### src/rtl/lowpass_biquad.sv
// rtl/lowpass_biquad.sv - two cascaded one-pole IIR low-pass sections, one frame per 3 clocks
module lowpass_biquad (
  input  logic               clk,
  input  logic               reset_n,
  input  logic [1:0]         filter,
  input  logic signed [15:0] lowpassIn,
  output logic signed [15:0] lowpassOut
);

  logic        [1:0]  ph;
  logic signed [15:0] x_reg;
  logic        [1:0]  mode_reg;
  logic signed [23:0] s1;
  logic signed [23:0] s2;

  logic signed [23:0] xe;
  logic        [2:0]  k;
  logic signed [24:0] d1;
  logic signed [24:0] d2;
  logic signed [23:0] d1_sh;
  logic signed [23:0] d2_sh;
  logic signed [23:0] s1_next;
  logic signed [23:0] s2_next;

  // Mode 1/2/3 maps to shift 2/4/6.
  assign k  = {mode_reg, 1'b0};
  assign xe = {x_reg, 8'd0};

  // Each step is convex toward its target, so the shifted difference fits 24 bits.
  assign d1      = {xe[23], xe} - {s1[23], s1};
  assign d1_sh   = 24'(d1 >>> k);
  assign s1_next = s1 + d1_sh;

  assign d2      = {s1[23], s1} - {s2[23], s2};
  assign d2_sh   = 24'(d2 >>> k);
  assign s2_next = s2 + d2_sh;

  always_ff @(posedge clk) begin
    if (reset_n) begin
      ph         <= 2'd0;
      x_reg      <= '0;
      mode_reg   <= 2'd0;
      s1         <= '0;
      s2         <= '0;
      lowpassOut <= '0;
    end else begin
      case (ph)
        2'd0: begin
          x_reg    <= lowpassIn;
          mode_reg <= filter;
          ph       <= 2'd1;
        end
        2'd1: begin
          s1 <= (mode_reg == 2'd0) ? xe : s1_next;
          ph <= 2'd2;
        end
        default: begin
          if (mode_reg == 2'd0) begin
            s2         <= xe;
            lowpassOut <= x_reg;
          end else begin
            s2         <= s2_next;
            lowpassOut <= 16'(s2_next >>> 8);
          end
          ph <= 2'd0;
        end
      endcase
    end
  end

endmodule

### config.mk
export PLATFORM = asap7
export DESIGN_NAME = lowpass_biquad
export DESIGN_NICKNAME = d
export VERILOG_FILES = /design/src/rtl/lowpass_biquad.sv
export SDC_FILE = /design/constraint.sdc
export NUM_CORES = 1
export LEC_CHECK = 0
export BUFFER_PORTS_ARGS = -buffer_cell BUFx2_ASAP7_75t_R
export CAP_MARGIN = 10
export CORE_MARGIN = 2.5
export CORE_UTILIZATION = 65
export CORNER = BC
export DETAILED_ROUTE_END_ITERATION = 12
export PLACE_DENSITY_LB_ADDON = 0.25
export SLEW_MARGIN = 20
export SYNTH_ARGS = -nofsm -noshare
export SYNTH_HDL_FRONTEND = slang
export SYNTH_SLANG_ARGS = --single-unit
### constraint.sdc
# times in ps, capacitances in fF
create_clock -name clk -period 1910 [get_ports clk]
set_clock_uncertainty 20 [all_clocks]
set_input_delay 191 -clock clk [delete_from_list [all_inputs] [get_ports clk]]
set_output_delay 191 -clock clk [all_outputs]
set_load 2 [all_outputs]
---- Word level (Yosys, flattened, before mapping) ----
Cells that the tools add are included.
word-level totals
  bits in registers ....................... 84
  input port bits ......................... 20
  output and inout port bits .............. 16
  word-level logic and storage cells ...... 20
operators by class
  add/subtract/negate cells ............... 4
  equality and inequality tests ........... 1
  shift operators ......................... 2
  multiplexer cells ....................... 4
  reductions and logical operators ........ 3
operators with widths
  operator              number
  $sshr A25 B3 Y24      2
  $sub A24 B24 Y25      2
  $add A24 B24 Y24      2
  $mux W24              2
  $mux W16              1
  $logic_not A2 Y1      2
  $pmux W2 S2           1
  $eq A2 B1 Y1 const B  1
  $reduce_or A2 Y1      1

---- Longest topological paths before layout ----
Gate-level depths: netlist of run 1.
  word-level depth ........................ 4
  mapped depth ............................ 28

---- Worst setup path after synthesis of run 1 ----
No wires, ideal clock.
  path kind ............................... reg2reg
  from .................................... register mode_reg[0]
  to ...................................... register s1[21]
  setup time .............................. 7.0 ps
  data arrival time ....................... 658.0 ps
  path slack .............................. 1,224.9 ps
  cell stages (with the launch flop) ...... 29
  buffers on the path ..................... 6
  cells stage by stage .................... DFFHQNx1 -> BUFx2 -> BUFx2 -> BUFx2 -> BUFx2 -> BUFx2 -> BUFx2 -> AO21x1 -> AO32x1 -> OR2x2 -> OA21x2 -> OR2x2 -> FAx1 -> FAx1 -> INVx1 -> FAx1 -> INVx1 -> FAx1 -> AO222x2 -> AO21x1 -> OA211x2 -> OA31x2 -> MAJx2 -> OA22x2 -> OA211x2 -> OA211x2 -> OR5x1 -> AND5x1 -> AO21x2
on the way
  word-level cells in the longest chain between the ends .. 3
ends and longest elaborated chain
  what                    line  source
  start, declared         12    logic [1:0] mode_reg;
  start signal, assigned  50    mode_reg <= filter;
  $sshr A25 B3 Y24        31    assign d1_sh = 24'(d1 >>> k);
  $add A24 B24 Y24        32    assign s1_next = s1 + d1_sh;
  $mux W24 (*)            54    s1 <= (mode_reg == 2'd0) ? xe : s1_next;
  end signal, assigned    54
  end, declared           13    logic signed [23:0] s1;
Every way passes the cells marked *; elsewhere a longest branch is shown, timed or not.
A chain may end at the register's enable or synchronous reset.

---- Worst setup path in the final report of run 1 ----
Same ends and word-level chain as after synthesis.

==> results by group, run 1 <==
Status
  – Status: completed

Timing
  – Final WS setup: 1220 ps
  – Minimum clock period: 690.1 ps
  – Final period utilization: 36.13%
  – Fin. max-slew vios: 0
  – Final Hold Vio Count: 0
  – RSZ-0062 raised after global routing: false
  – Finish-stage setup viols: 0
  – Worst-Margin Slew: 221.7 ps
  – Max Freq: 1.449 GHz
  – Setup TNS: 0 ps
  – Relative slew slack: 30.71%

Placement
  – Routability Congestion: 0.6165
  – Port-buffer cells: 35
  – Pre-CTS WS: 1222 ps
  – Placed cells: 1,576
  – HPWL Detailed: 3.227 mm

Final layout
  – Max reg flops: 24
  – P&R area growth vs syn: 0.1371%
  – Ant. Diodes: 0
  – Share of layout cells above drive strength 1: 41.63%
  – Final Util: 66.14%
  – Non-filler instance count after layout: 1,592
  – # nets final: 1,495

Die
  – Core Area: 273.9 sq um
  – Die Footprint: 470.2 sq um
  – Std-Cell Rows: 61
  – Die height: 21.68 um
  – I/O Pins: 36
  – Die Wd: 21.68 um
  – Starting Density: 66.05%

Global route
  – First-pass GRT wire length: 6.385 mm
  – M3 usage: 20.99%
  – M4 Use GR: 2.151%
  – GRT Max-Usage Layer: M2
  – Vias in the first global route: 12,550
  – Total track usage: 10.11%
  – Grt M2 use: 24.32%
  – Grt total ovfl: 0
  – Largest net degree at the start of global routing: 80

Synth
  – Seq cells post-synth: 68
  – Post-Syn Area: 180.9 sq um
  – Top FF cell, synth: DFFHQNx1
  – Mean Syn Cell Area: 0.1176 sq um
  – Syn Nets: 1,569
  – Yosys top cell area share: 10.96%
  – Mapped Cells: 1,539
  – Ys Warns: 1
  – Register area share after synthesis: 10.96%
  – Async S/R FF share, synth: 0%
  – Synth top area cells: DFFHQNx1 11%, XNOR2x2 9.0%, NAND2x1 6.3%
  – Yosys top cell by area: DFFHQNx1
  – Distinct cell type count after synthesis: 43

Clock tree
  – Root Driver: BUFx4
  – Worst-Skew Late Latency: 51 ps
  – Post-CTS Setup Bufs: 0
  – CTS clk-pin slew, worst paths: 19 ps
  – Clock sinks: 68
  – Post_cts resized: 0
  – Total CTS buffers: 9
  – Cts hold-fix bufs: 0
  – H-tree depth: 3
  – CTS tree: built
  – CTS max path bufs: 2

Min path
  – HP Class: reg -> reg
  – HP Start: s2[1]$_SDFFE_PP0N_
  – Hold path endpoint: s2[1]$_SDFFE_PP0N_
  – Hold path depth: 1

Route
  – WL final: 4.154 mm
  – Routed length on M2: 1.590 mm
  – Drt wl/cell: 2.609 um
  – First drt pass iteration count: 6
  – M4 Routed Length: 479 um
  – Drt initial violations: 360
  – Antenna-violating nets left: 0
  – Remaining DRCs: 0
  – Vias/cell: 9.071
  – Routed vias: 14,440
  – WL M3: 2.047 mm

Worst setup path
  – Crit path max fanout: 64
  – Reg2reg setup slack: 1220 ps
  – Reg2Reg Depth: 22
  – Crit Path Class: reg -> reg
  – R2r startpoint: mode_reg[0]$_SDFFE_PP0P_
  – R2R Path End: s1[21]$_SDFFE_PP0P_
  – Worst EP arrival: 721 ps
  – Critical Path Start Type: flip-flop
  – CP endpoint kind: flip-flop
  – Critical path startpoint: mode_reg[0]$_SDFFE_PP0P_
  – CP Data Required Time: 1941 ps

Power
  – Leak: 122.5 nW
  – Pwr Density: 6529 nW/um^2
  – Comb pwr share: 85.5%
  – Psw: 0.5666 mW
  – Switching share of power: 47.90%
  – Peak supply drop: 0.004247 V
  – Internal Power: 0.6161 mW
  – Clock power frac: 5.4%
  – Reg power frac: 9.1%

Flow run
  – Max_cap viols: 0
-- layer usage --
metal	part of all wire, %	vias up
M5	0.89	0
M2	38	7992
M7	0	-
M1	-	5471
M3	49	933
M4	12	45
M6	0	0
-- power groups by stage --
| stage | registers (mW) | logic [mW] | clock network, mW |
|---|---|---|---|
| after CTS | 0.106 | 1.00 | 0.0642 |
| after floorplan | 0.0817 | 0.958 | 0 |
| final | 0.107 | 1.01 | 0.0638 |
| after detailed placement | 0.109 | 1.00 | 0 |
| after global placement | 0.108 | 0.994 | 0 |
| after global routing | 0.109 | 1.04 | 0.0657 |
-- Yosys cell counts, types with 4 or more instances --
library cell / count
NAND3x1: 11
NAND2x1: 130
DFFHQNx1: 68
NOR2x1: 43
AO211x2: 21
XOR2x2: 29
AOI211x1: 23
AND4x1: 19
OA211x2: 94
BUFx2: 118
OR5x1: 10
OR4x1: 34
BUFx3: 6
AOI21x1: 38
MAJx2: 29
AO21x1: 86
AND3x1: 67
OA22x2: 4
OAI22x1: 7
INVx1: 90
AO31x2: 13
NOR3x1: 8
OAI21x1: 39
AOI221x1: 10
AND5x1: 10
AO221x1: 23
OA221x2: 5
FAx1: 10
AO32x1: 20
OR2x2: 36
AND2x2: 114
OR3x1: 81
OA31x2: 28
XNOR2x2: 102
AO22x1: 27
AOI22x1: 7
OA21x2: 71
-- logic make-up after synthesis --
logic type,synth area share [%]
AO/OA/AOI/OAI,37.85
XOR/XNOR,11.61
adder cells (fa/ha/maj),3.232
buffers and inverters,7.333
flip-flops,10.96
AND/OR/NAND/NOR,29.01
-- cell usage in the layout, fill, tap and decap left out, types with 23 or more instances in the layout --
| cell type | count |
|---|---|
| INVx1 | 89 |
| AND2x2 | 114 |
| AO221x1 | 23 |
| AND3x1 | 67 |
| OR3x1 | 81 |
| AO21x1 | 86 |
| DFFHQNx1 | 66 |
| OR4x1 | 34 |
| OR2x2 | 36 |
| OA211x2 | 94 |
| AOI21x1 | 38 |
| NAND2x1 | 130 |
| OAI21x1 | 39 |
| XNOR2x2 | 102 |
| OA31x2 | 28 |
| XOR2x2 | 29 |
| NOR2x1 | 43 |
| OA21x2 | 71 |
| AO22x1 | 27 |
| AOI211x1 | 23 |
| MAJx2 | 29 |
| BUFx2 | 36 |
-- how the worst max path moves through the flow --
stage                     cells past startpoint                   to
after floorplan                              28  s1[21]$_SDFFE_PP0P_
after global placement                       22  s1[21]$_SDFFE_PP0P_
after detailed placement                     22  s1[21]$_SDFFE_PP0P_
after CTS                                    22  s1[21]$_SDFFE_PP0P_
after global routing                         22  s1[21]$_SDFFE_PP0P_
final                                        22  s1[21]$_SDFFE_PP0P_
-- through the flow --
stage,power [mW],instance area [sq um],hold slack (ps)
floorplan,1.040,180.9,21.94
global placement,1.103,178.3,24.52
detailed placement,1.110,178.3,24.39
CTS,1.174,181.2,25.18
global route,1.219,181.2,26.63
finish,1.183,181.2,25.29
-- worst max-delay path: stages (launching register included) --
cell      delay, ps
DFFHQNx2         72
INVx2            88
AO32x1           45
OR2x2            17
OA21x2           15
OR2x2            19
FAx1             21
FAx1             20
INVx1            14
FAx1             25
INVx1            17
FAx1             23
AO222x2          39
AO21x1           20
OA211x2          29
OA31x2           18
MAJx2            21
OA22x2           22
OA211x2          27
OA211x2          29
OR5x1            39
AND5x1           21
AO21x2           18
-- cell type report --
cell class | count | area, sq um
clock buffers | 15 | 2.770
multi-input cells | 1255 | 147.8
clock inverters | 1 | 0.1021
repair buffers | 40 | 3.047
well taps | 122 | 3.558
fillers | 1532 | 92.76
flip-flops and latches | 68 | 19.86
inverters | 91 | 4.010
Note: power is estimated with default switching activity, not from simulation.
==> run 2, diff against run 1 <==
--- a/config.mk
+++ b/config.mk
@@ -8,7 +8,7 @@
 export BUFFER_PORTS_ARGS = -buffer_cell BUFx2_ASAP7_75t_R
 export CAP_MARGIN = 10
 export CORE_MARGIN = 2.5
-export CORE_UTILIZATION = 65
+export CORE_UTILIZATION = 58
 export CORNER = BC
 export DETAILED_ROUTE_END_ITERATION = 12
 export PLACE_DENSITY_LB_ADDON = 0.25
==> constraint.sdc (replaced) <==
# times in ps, capacitances in fF
create_clock -name clk -period 580 [get_ports clk]
set_clock_uncertainty 20 [all_clocks]
set_input_delay 58 -clock clk [delete_from_list [all_inputs] [get_ports clk]]
set_output_delay 58 -clock clk [all_outputs]
set_load 2 [all_outputs]
==> results by group, run 2 (synthesis gave the netlist of run 1 again) <==
Final layout
  – Most frequent cells in the layout: 130 x NAND2x1, 114 x AND2x2, 102 x XNOR2x2, 94 x OA211x2, 89 x INVx1
  – FF/Latch Area: 19.87 sq um (about the same)
  – Ant. Diodes: 0 (unchanged)
  – P&R area growth vs syn: 3.885%
  – # nets final: 1,576 (+5.4%)
  – Fill count: 1,669 (+8.9%)
  – Commonest non-fill, non-tap cell in the layout: NAND2x1
  – Non-filler instance count after layout: 1,679 (+5.5%)
  – Area of the multi-input gates: 147.8 sq um (unchanged)
  – Share of layout cells above drive strength 1: 44.75% (+3.1 points)
  – Max reg flops: 24 (unchanged)

Global route
  – Total track usage: 9.839% (-0.27 points)
  – Largest net degree at the start of global routing: 76 (-5.0%)
  – Grt total ovfl: 0 (unchanged)
  – Vias in the first global route: 12,790 (+1.8%)
  – First-pass GRT wire length: 6.578 mm (+3.0%)

Status
  – Status: completed

Worst setup path
  – Crit-path slowest cell: DFFHQNx1
  – CP most frequent cell: FAx1
  – Reg2reg setup slack: 8 ps (-1212 ps)
  – Worst EP arrival: 600 ps (-120 ps)
  – CP max stage delay: 42 ps (-46 ps)
  – Crit Path Class: reg -> reg
  – CP top delay family: compound AO/OA/AOI/OAI gates
  – CP endpoint kind: flip-flop
  – CP Data Required Time: 609 ps (-1332 ps)
  – Reg2Reg Depth: 25 (+14%)
  – R2R Path End: s1[21]$_SDFFE_PP0P_
  – Cell count along the critical path: 25 (+14%)
  – R2r startpoint: s1[3]$_SDFFE_PP0P_
  – Critical Path Start Type: flip-flop
  – Crit path max fanout: 4 (-94%)
  – Buffer and inverter count on the worst path: 4 (+1)

Clock tree
  – Cts hold-fix bufs: 0 (unchanged)
  – CTS max path bufs: 2 (unchanged)
  – H-tree depth: 3 (unchanged)
  – Worst-Skew Late Latency: 50 ps (about the same)
  – Root Driver: BUFx4
  – Total CTS buffers: 9 (unchanged)
  – CTS clk-pin slew, worst paths: 20 ps (about the same)
  – Clock sinks: 68 (unchanged)
  – CTS tree: built

Route
  – Antenna-violating nets left: 0 (unchanged)
  – Drt wl/cell: 2.570 um (-1.5%)
  – Routed vias: 14,740 (+2.0%)
  – Vias/cell: 8.777 (-3.2%)
  – Remaining DRCs: 0 (unchanged)
  – First drt pass iteration count: 4 (-2)
  – WL final: 4.315 mm (+3.9%)
  – Drt initial violations: 360 (unchanged)

Timing
  – Final period utilization: 98.58% (+62 points)
  – Minimum clock period: 571.7 ps (-118.4 ps)
  – Relative slew slack: 35.90% (+5.2 points)
  – RSZ-0062 raised after global routing: true
  – WHS: 5.921 ps (-19.37 ps)
  – Worst-Margin Slew: 205.1 ps (-16.61 ps)
  – Fin. max-slew vios: 0 (unchanged)
  – Finish-stage setup viols: 0 (unchanged)
  – Max Freq: 1.749 GHz (+21%)
  – Final Hold Vio Count: 0 (unchanged)

Min path
  – HP Class: in -> reg
  – HP Start: lowpassIn[8]
  – Hold path endpoint: x_reg[8]$_SDFFE_PP0P_
  – Hold path depth: 2 (+1)

Power
  – Pwr Density: 21,120 nW/um^2 (+220%)
  – Leak: 130.5 nW (+6.5%)
  – Peak supply drop: 0.006526 V (+54%)

Placement
  – Routability Congestion: 0.6082 (-1.3%)
  – HPWL Detailed: 3.431 mm (+6.3%)
  – Placed cells: 1,652 (+4.8%)
  – Port-buffer cells: 35 (unchanged)

Die
  – Die Footprint: 513.5 sq um (+9.2%)
  – Die height: 22.66 um (+4.5%)
  – I/O Pins: 36 (unchanged)
  – Core Area: 304.2 sq um (+11%)
  – Std-Cell Rows: 64 (+4.9%)
  – Starting Density: 59.48% (-6.6 points)
  – Die Wd: 22.66 um (+4.5%)

Flow run
  – Max_cap viols: 0 (unchanged)
run 2: how the worst max path moves through the flow:
stage                               end                startpoint
finish              s1[21]$_SDFFE_PP0P_        s1[3]$_SDFFE_PP0P_
global route        s1[21]$_SDFFE_PP0P_        s1[3]$_SDFFE_PP0P_
CTS                 s1[21]$_SDFFE_PP0P_        s1[3]$_SDFFE_PP0P_
detailed placement  s1[21]$_SDFFE_PP0P_        s1[3]$_SDFFE_PP0P_
global placement    s1[21]$_SDFFE_PP0P_        s1[3]$_SDFFE_PP0P_
floorplan           s1[21]$_SDFFE_PP0P_  mode_reg[0]$_SDFFE_PP0P_
run 2: power by group:
| group | internal (mW) | total (mW) | switching, mW |
|---|---|---|---|
| registers | 0.235 | 0.294 | 0.0587 |
| logic | 1.74 | 3.50 | 1.76 |
| clock network | 0.0940 | 0.172 | 0.0780 |
run 2: repair_timing:
item	CTS	global route
pin swaps	1	8
setup buffers	1	10
resized for setup	0	2
endpoints found under the setup margin	1	3
run 2: per-layer routing:
metal / track usage, % / vias up / share of wire (%) / wire length [um]
M1: - / 5633 / - / -
M2: 23.98 / 8121 / 38 / 1619
M3: 19.73 / 930 / 48 / 2085
M4: 1.981 / 52 / 12 / 538
M5: 1.651 / 0 / 1.6 / 71
M6: 0 / 0 / 0 / 0
M7: 0 / - / 0 / 0
run 2: metrics by stage:
| stage | instance area [sq um] | total power [mW] | setup TNS (ps) | utilization [%] | setup slack [ps] |
|---|---|---|---|---|---|
| 2_1_floorplan | 182.2 | 3.433 | -131.7 | - | -45.11 |
| 3_3_place_gp | 184.7 | 3.727 | 0 | 60.71 | 5.603 |
| 3_5_place_dp | 184.7 | 3.751 | -4.393 | 60.71 | -4.393 |
| 4_1_cts | 187.0 | 3.927 | 0 | 61.49 | 1.210 |
| 5_1_grt | 188.0 | 4.098 | -26.38 | 61.79 | -10.19 |
| 6_report | 188.0 | 3.970 | 0 | 61.79 | 8.259 |
run 2: layout make-up:
cell class	instances	share of cell area, %
clock buffer	13	1.078
clock inverter	3	0.1319
inverter	91	2.157
multi-input combinational	1255	78.65
sequential	68	10.57
tap	128	1.986
timing repair buffer	121	5.422
==> run 3, diff against run 2 <==
--- a/config.mk
+++ b/config.mk
@@ -5,9 +5,9 @@
 export SDC_FILE = /design/constraint.sdc
 export NUM_CORES = 1
 export LEC_CHECK = 0
+export ABC_AREA = 1
 export BUFFER_PORTS_ARGS = -buffer_cell BUFx2_ASAP7_75t_R
 export CAP_MARGIN = 10
-export CORE_MARGIN = 2.5
 export CORE_UTILIZATION = 58
 export CORNER = BC
 export DETAILED_ROUTE_END_ITERATION = 12
==> results by group, run 3 <==
Status
  – Status: completed

Final layout
  – Non-filler instance count after layout: 1,880 (+12%)
  – # nets final: 1,773 (+13%)
  – Ant. Diodes: 0 (unchanged)
  – Max reg flops: 24 (unchanged)
  – Most frequent cells in the layout: 244 x INVx1, 238 x AOI21x1, 211 x NOR2x1, 207 x OAI21x1, 200 x NAND2x1
  – Area of the multi-input gates: 150.0 sq um (+1.5%)
  – Fill count: 1,848 (+11%)
  – Commonest non-fill, non-tap cell in the layout: INVx1
  – FF/Latch Area: 19.86 sq um (about the same)
  – P&R area growth vs syn: 0.7106%
  – Design Area, Final: 192.2 sq um (+2.2%)
  – Final Util: 59.62% (-2.2 points)
  – Share of layout cells above drive strength 1: 21.28% (-23 points)

Clock tree
  – Total CTS buffers: 9 (unchanged)
  – Root Driver: BUFx4
  – H-tree depth: 3 (unchanged)
  – CTS max path bufs: 2 (unchanged)
  – CTS tree: built
  – CTS clk-pin slew, worst paths: 20 ps (about the same)
  – Post-CTS Setup Bufs: 0 (-1)
  – Clock sinks: 68 (unchanged)
  – Worst-Skew Late Latency: 52 ps (+2 ps)

Placement
  – HPWL Detailed: 3.426 mm (-0.16%)
  – Routability Congestion: 0.6314 (+3.8%)
  – Pre-CTS WS: 58.81 ps (+63.20 ps)
  – Dpl cell area: 189.9 sq um (+2.8%)
  – Placed cells: 1,861 (+13%)
  – Port-buffer cells: 35 (unchanged)

Route
  – Drt initial violations: 253 (-30%)
  – Drt wl/cell: 2.190 um (-15%)
  – Antenna-violating nets left: 0 (unchanged)
  – First drt pass iteration count: 4 (unchanged)
  – Routed length on M2: 1.621 mm (+0.12%)
  – Routed vias: 14,370 (-2.5%)
  – Vias/cell: 7.641 (-13%)
  – WL final: 4.118 mm (-4.6%)
  – M4 Routed Length: 391 um (-27%)
  – WL M3: 2.040 mm (-2.2%)
  – Remaining DRCs: 0 (unchanged)

Worst setup path
  – Critical Path Start Type: flip-flop
  – Crit-path slowest cell: DFFHQNx1
  – CP most frequent cell: AOI21x1
  – Crit Path Class: reg -> reg
  – Reg2reg setup slack: 53 ps (+45 ps)
  – Worst EP arrival: 550 ps (-50 ps)
  – CP Data Required Time: 603 ps (-5 ps)
  – Crit path max fanout: 7 (+3)
  – CP max stage delay: 71 ps (+29 ps)
  – R2r startpoint: s1[7]$_SDFFE_PP0P_
  – Reg2Reg Depth: 25 (unchanged)
  – CP endpoint kind: flip-flop
  – R2R Path End: lowpassOut[15]$_SDFFE_PP0N_

Global route
  – First-pass GRT wire length: 6.501 mm (-1.2%)
  – M3 usage: 25.45% (+5.7 points)
  – Total track usage: 12.42% (+2.6 points)
  – Grt M2 use: 30.26% (+6.3 points)
  – M4 Use GR: 2.255% (+0.27 points)
  – Vias in the first global route: 13,150 (+2.8%)
  – Largest net degree at the start of global routing: 74 (-2.6%)
  – Grt total ovfl: 0 (unchanged)
  – GRT Max-Usage Layer: M2

Synth
  – Async S/R FF share, synth: 0% (unchanged)
  – Ys Warns: 1 (unchanged)
  – Synth top area cells: AOI21x1 15%, OAI21x1 13%, DFFHQNx1 10%
  – Top FF cell, synth: DFFHQNx1
  – Mean Syn Cell Area: 0.1074 sq um (-8.7%)
  – Mapped Cells: 1,777 (+15%)
  – Register area share after synthesis: 10.39% (-0.57 points)
  – Seq cells post-synth: 68 (unchanged)
  – Count leader, synth: INVx1
  – Post-synth top cells: 245 x INVx1, 238 x AOI21x1, 211 x NOR2x1, 207 x OAI21x1, 200 x NAND2x1
  – Distinct cell type count after synthesis: 43 (unchanged)
  – Post-Syn Area: 190.8 sq um (+5.5%)
  – Syn Nets: 1,807 (+15%)
  – Yosys top cell by area: AOI21x1
  – Yosys top cell area share: 14.55% (+3.6 points)

Min path
  – HP Start: lowpassIn[8]
  – Hold path depth: 2 (unchanged)
  – Hold path endpoint: x_reg[8]$_SDFFE_PP0P_
  – HP Class: in -> reg

Timing
  – WHS: 4.035 ps (-1.887 ps)
  – RSZ-0062 raised after global routing: false
  – Fin. max-slew vios: 0 (unchanged)
  – Final Hold Vio Count: 0 (unchanged)
  – Finish-stage setup viols: 0 (unchanged)
  – Max Freq: 1.898 GHz (+8.5%)
  – Final period utilization: 90.85% (-7.7 points)
  – Minimum clock period: 526.9 ps (-44.84 ps)
  – Relative slew slack: 34.98% (-0.92 points)
  – Final WS setup: 53.10 ps (+44.84 ps)
  – Setup TNS: 0 ps (unchanged)
  – Worst-Margin Slew: 208.1 ps (+2.945 ps)

Power
  – Design Power: 2.561 mW (-35%)
  – Leak: 121.8 nW (-6.7%)
  – Peak supply drop: 0.002794 V (-57%)
  – Pwr Density: 13,330 nW/um^2 (-37%)

Die
  – Die Footprint: 405.5 sq um (-21%)
  – Std-Cell Rows: 66 (+3.1%)
  – Die Wd: 20.14 um (-11%)
  – I/O Pins: 36 (unchanged)
  – Core Area: 322.4 sq um (+6.0%)
  – Die height: 20.14 um (-11%)
  – Starting Density: 59.19% (-0.28 points)

Flow run
  – Max_cap viols: 0 (unchanged)
-- run 3: how the worst max path moves through the flow --
stage | start | to | slack, ps | cells past startpoint
floorplan | s1[1]$_SDFFE_PP0P_ | s1[21]$_SDFFE_PP0P_ | 112 | 23
global placement | s1[7]$_SDFFE_PP0P_ | lowpassOut[14]$_SDFFE_PP0N_ | 74 | 25
detailed placement | s1[7]$_SDFFE_PP0P_ | lowpassOut[14]$_SDFFE_PP0N_ | 59 | 25
CTS | s1[7]$_SDFFE_PP0P_ | lowpassOut[11]$_SDFFE_PP0N_ | 62 | 24
global route | s1[7]$_SDFFE_PP0P_ | lowpassOut[15]$_SDFFE_PP0N_ | 37 | 25
finish | s1[7]$_SDFFE_PP0P_ | lowpassOut[15]$_SDFFE_PP0N_ | 53 | 25
-- run 3: cell families after synthesis --
| logic type | Yosys count | synth area share, % |
|---|---|---|
| buf+inv | 369 | 10.99 |
| simple gates | 589 | 30.86 |
| xor+xnor | 105 | 8.863 |
| fa+ha+maj | 17 | 1.551 |
| flops | 68 | 10.39 |
| compound gates | 629 | 37.34 |
-- run 3: final cells by class --
type / instances / area share, %
clock buffers: 12 / 0.7587
repair buffers: 48 / 2.094
well taps: 132 / 2.003
flip-flops and latches: 68 / 10.33
clock inverters: 4 / 0.1897
inverters: 276 / 6.562
multi-input cells: 1340 / 78.06
-- run 3: per-layer routing --
layer	up-vias	part of all wire [%]
M2	7882	39
M7	-	0
M4	69	9.5
M1	5661	-
M5	2	1.5
M6	0	0
M3	752	50
-- run 3: critical path: cells and delay by family (launching register included) --
| family | cells | cell delay [ps] |
|---|---|---|
| AOI/OAI and AO/OA | 11 | 157 |
| adders and majority gates | 1 | 60 |
| buffers and inverters | 5 | 75 |
| DFF | 1 | 71 |
| and+or+nand+nor | 8 | 129 |
-- run 3: report_power, final --
part,switching [mW],internal (mW),leakage [nW]
clock,0.0786,0.0670,1.46
combinational,1.36,0.796,109
sequential,0.0527,0.209,11.1
total,1.49,1.07,122
-- run 3: what timing repair did --
| item | in CTS | in global routing |
|---|---|---|
| hold endpoints to repair | 0 | 1 |
| gates resized for setup | 0 | 0 |
| hold buffers | 0 | 1 |
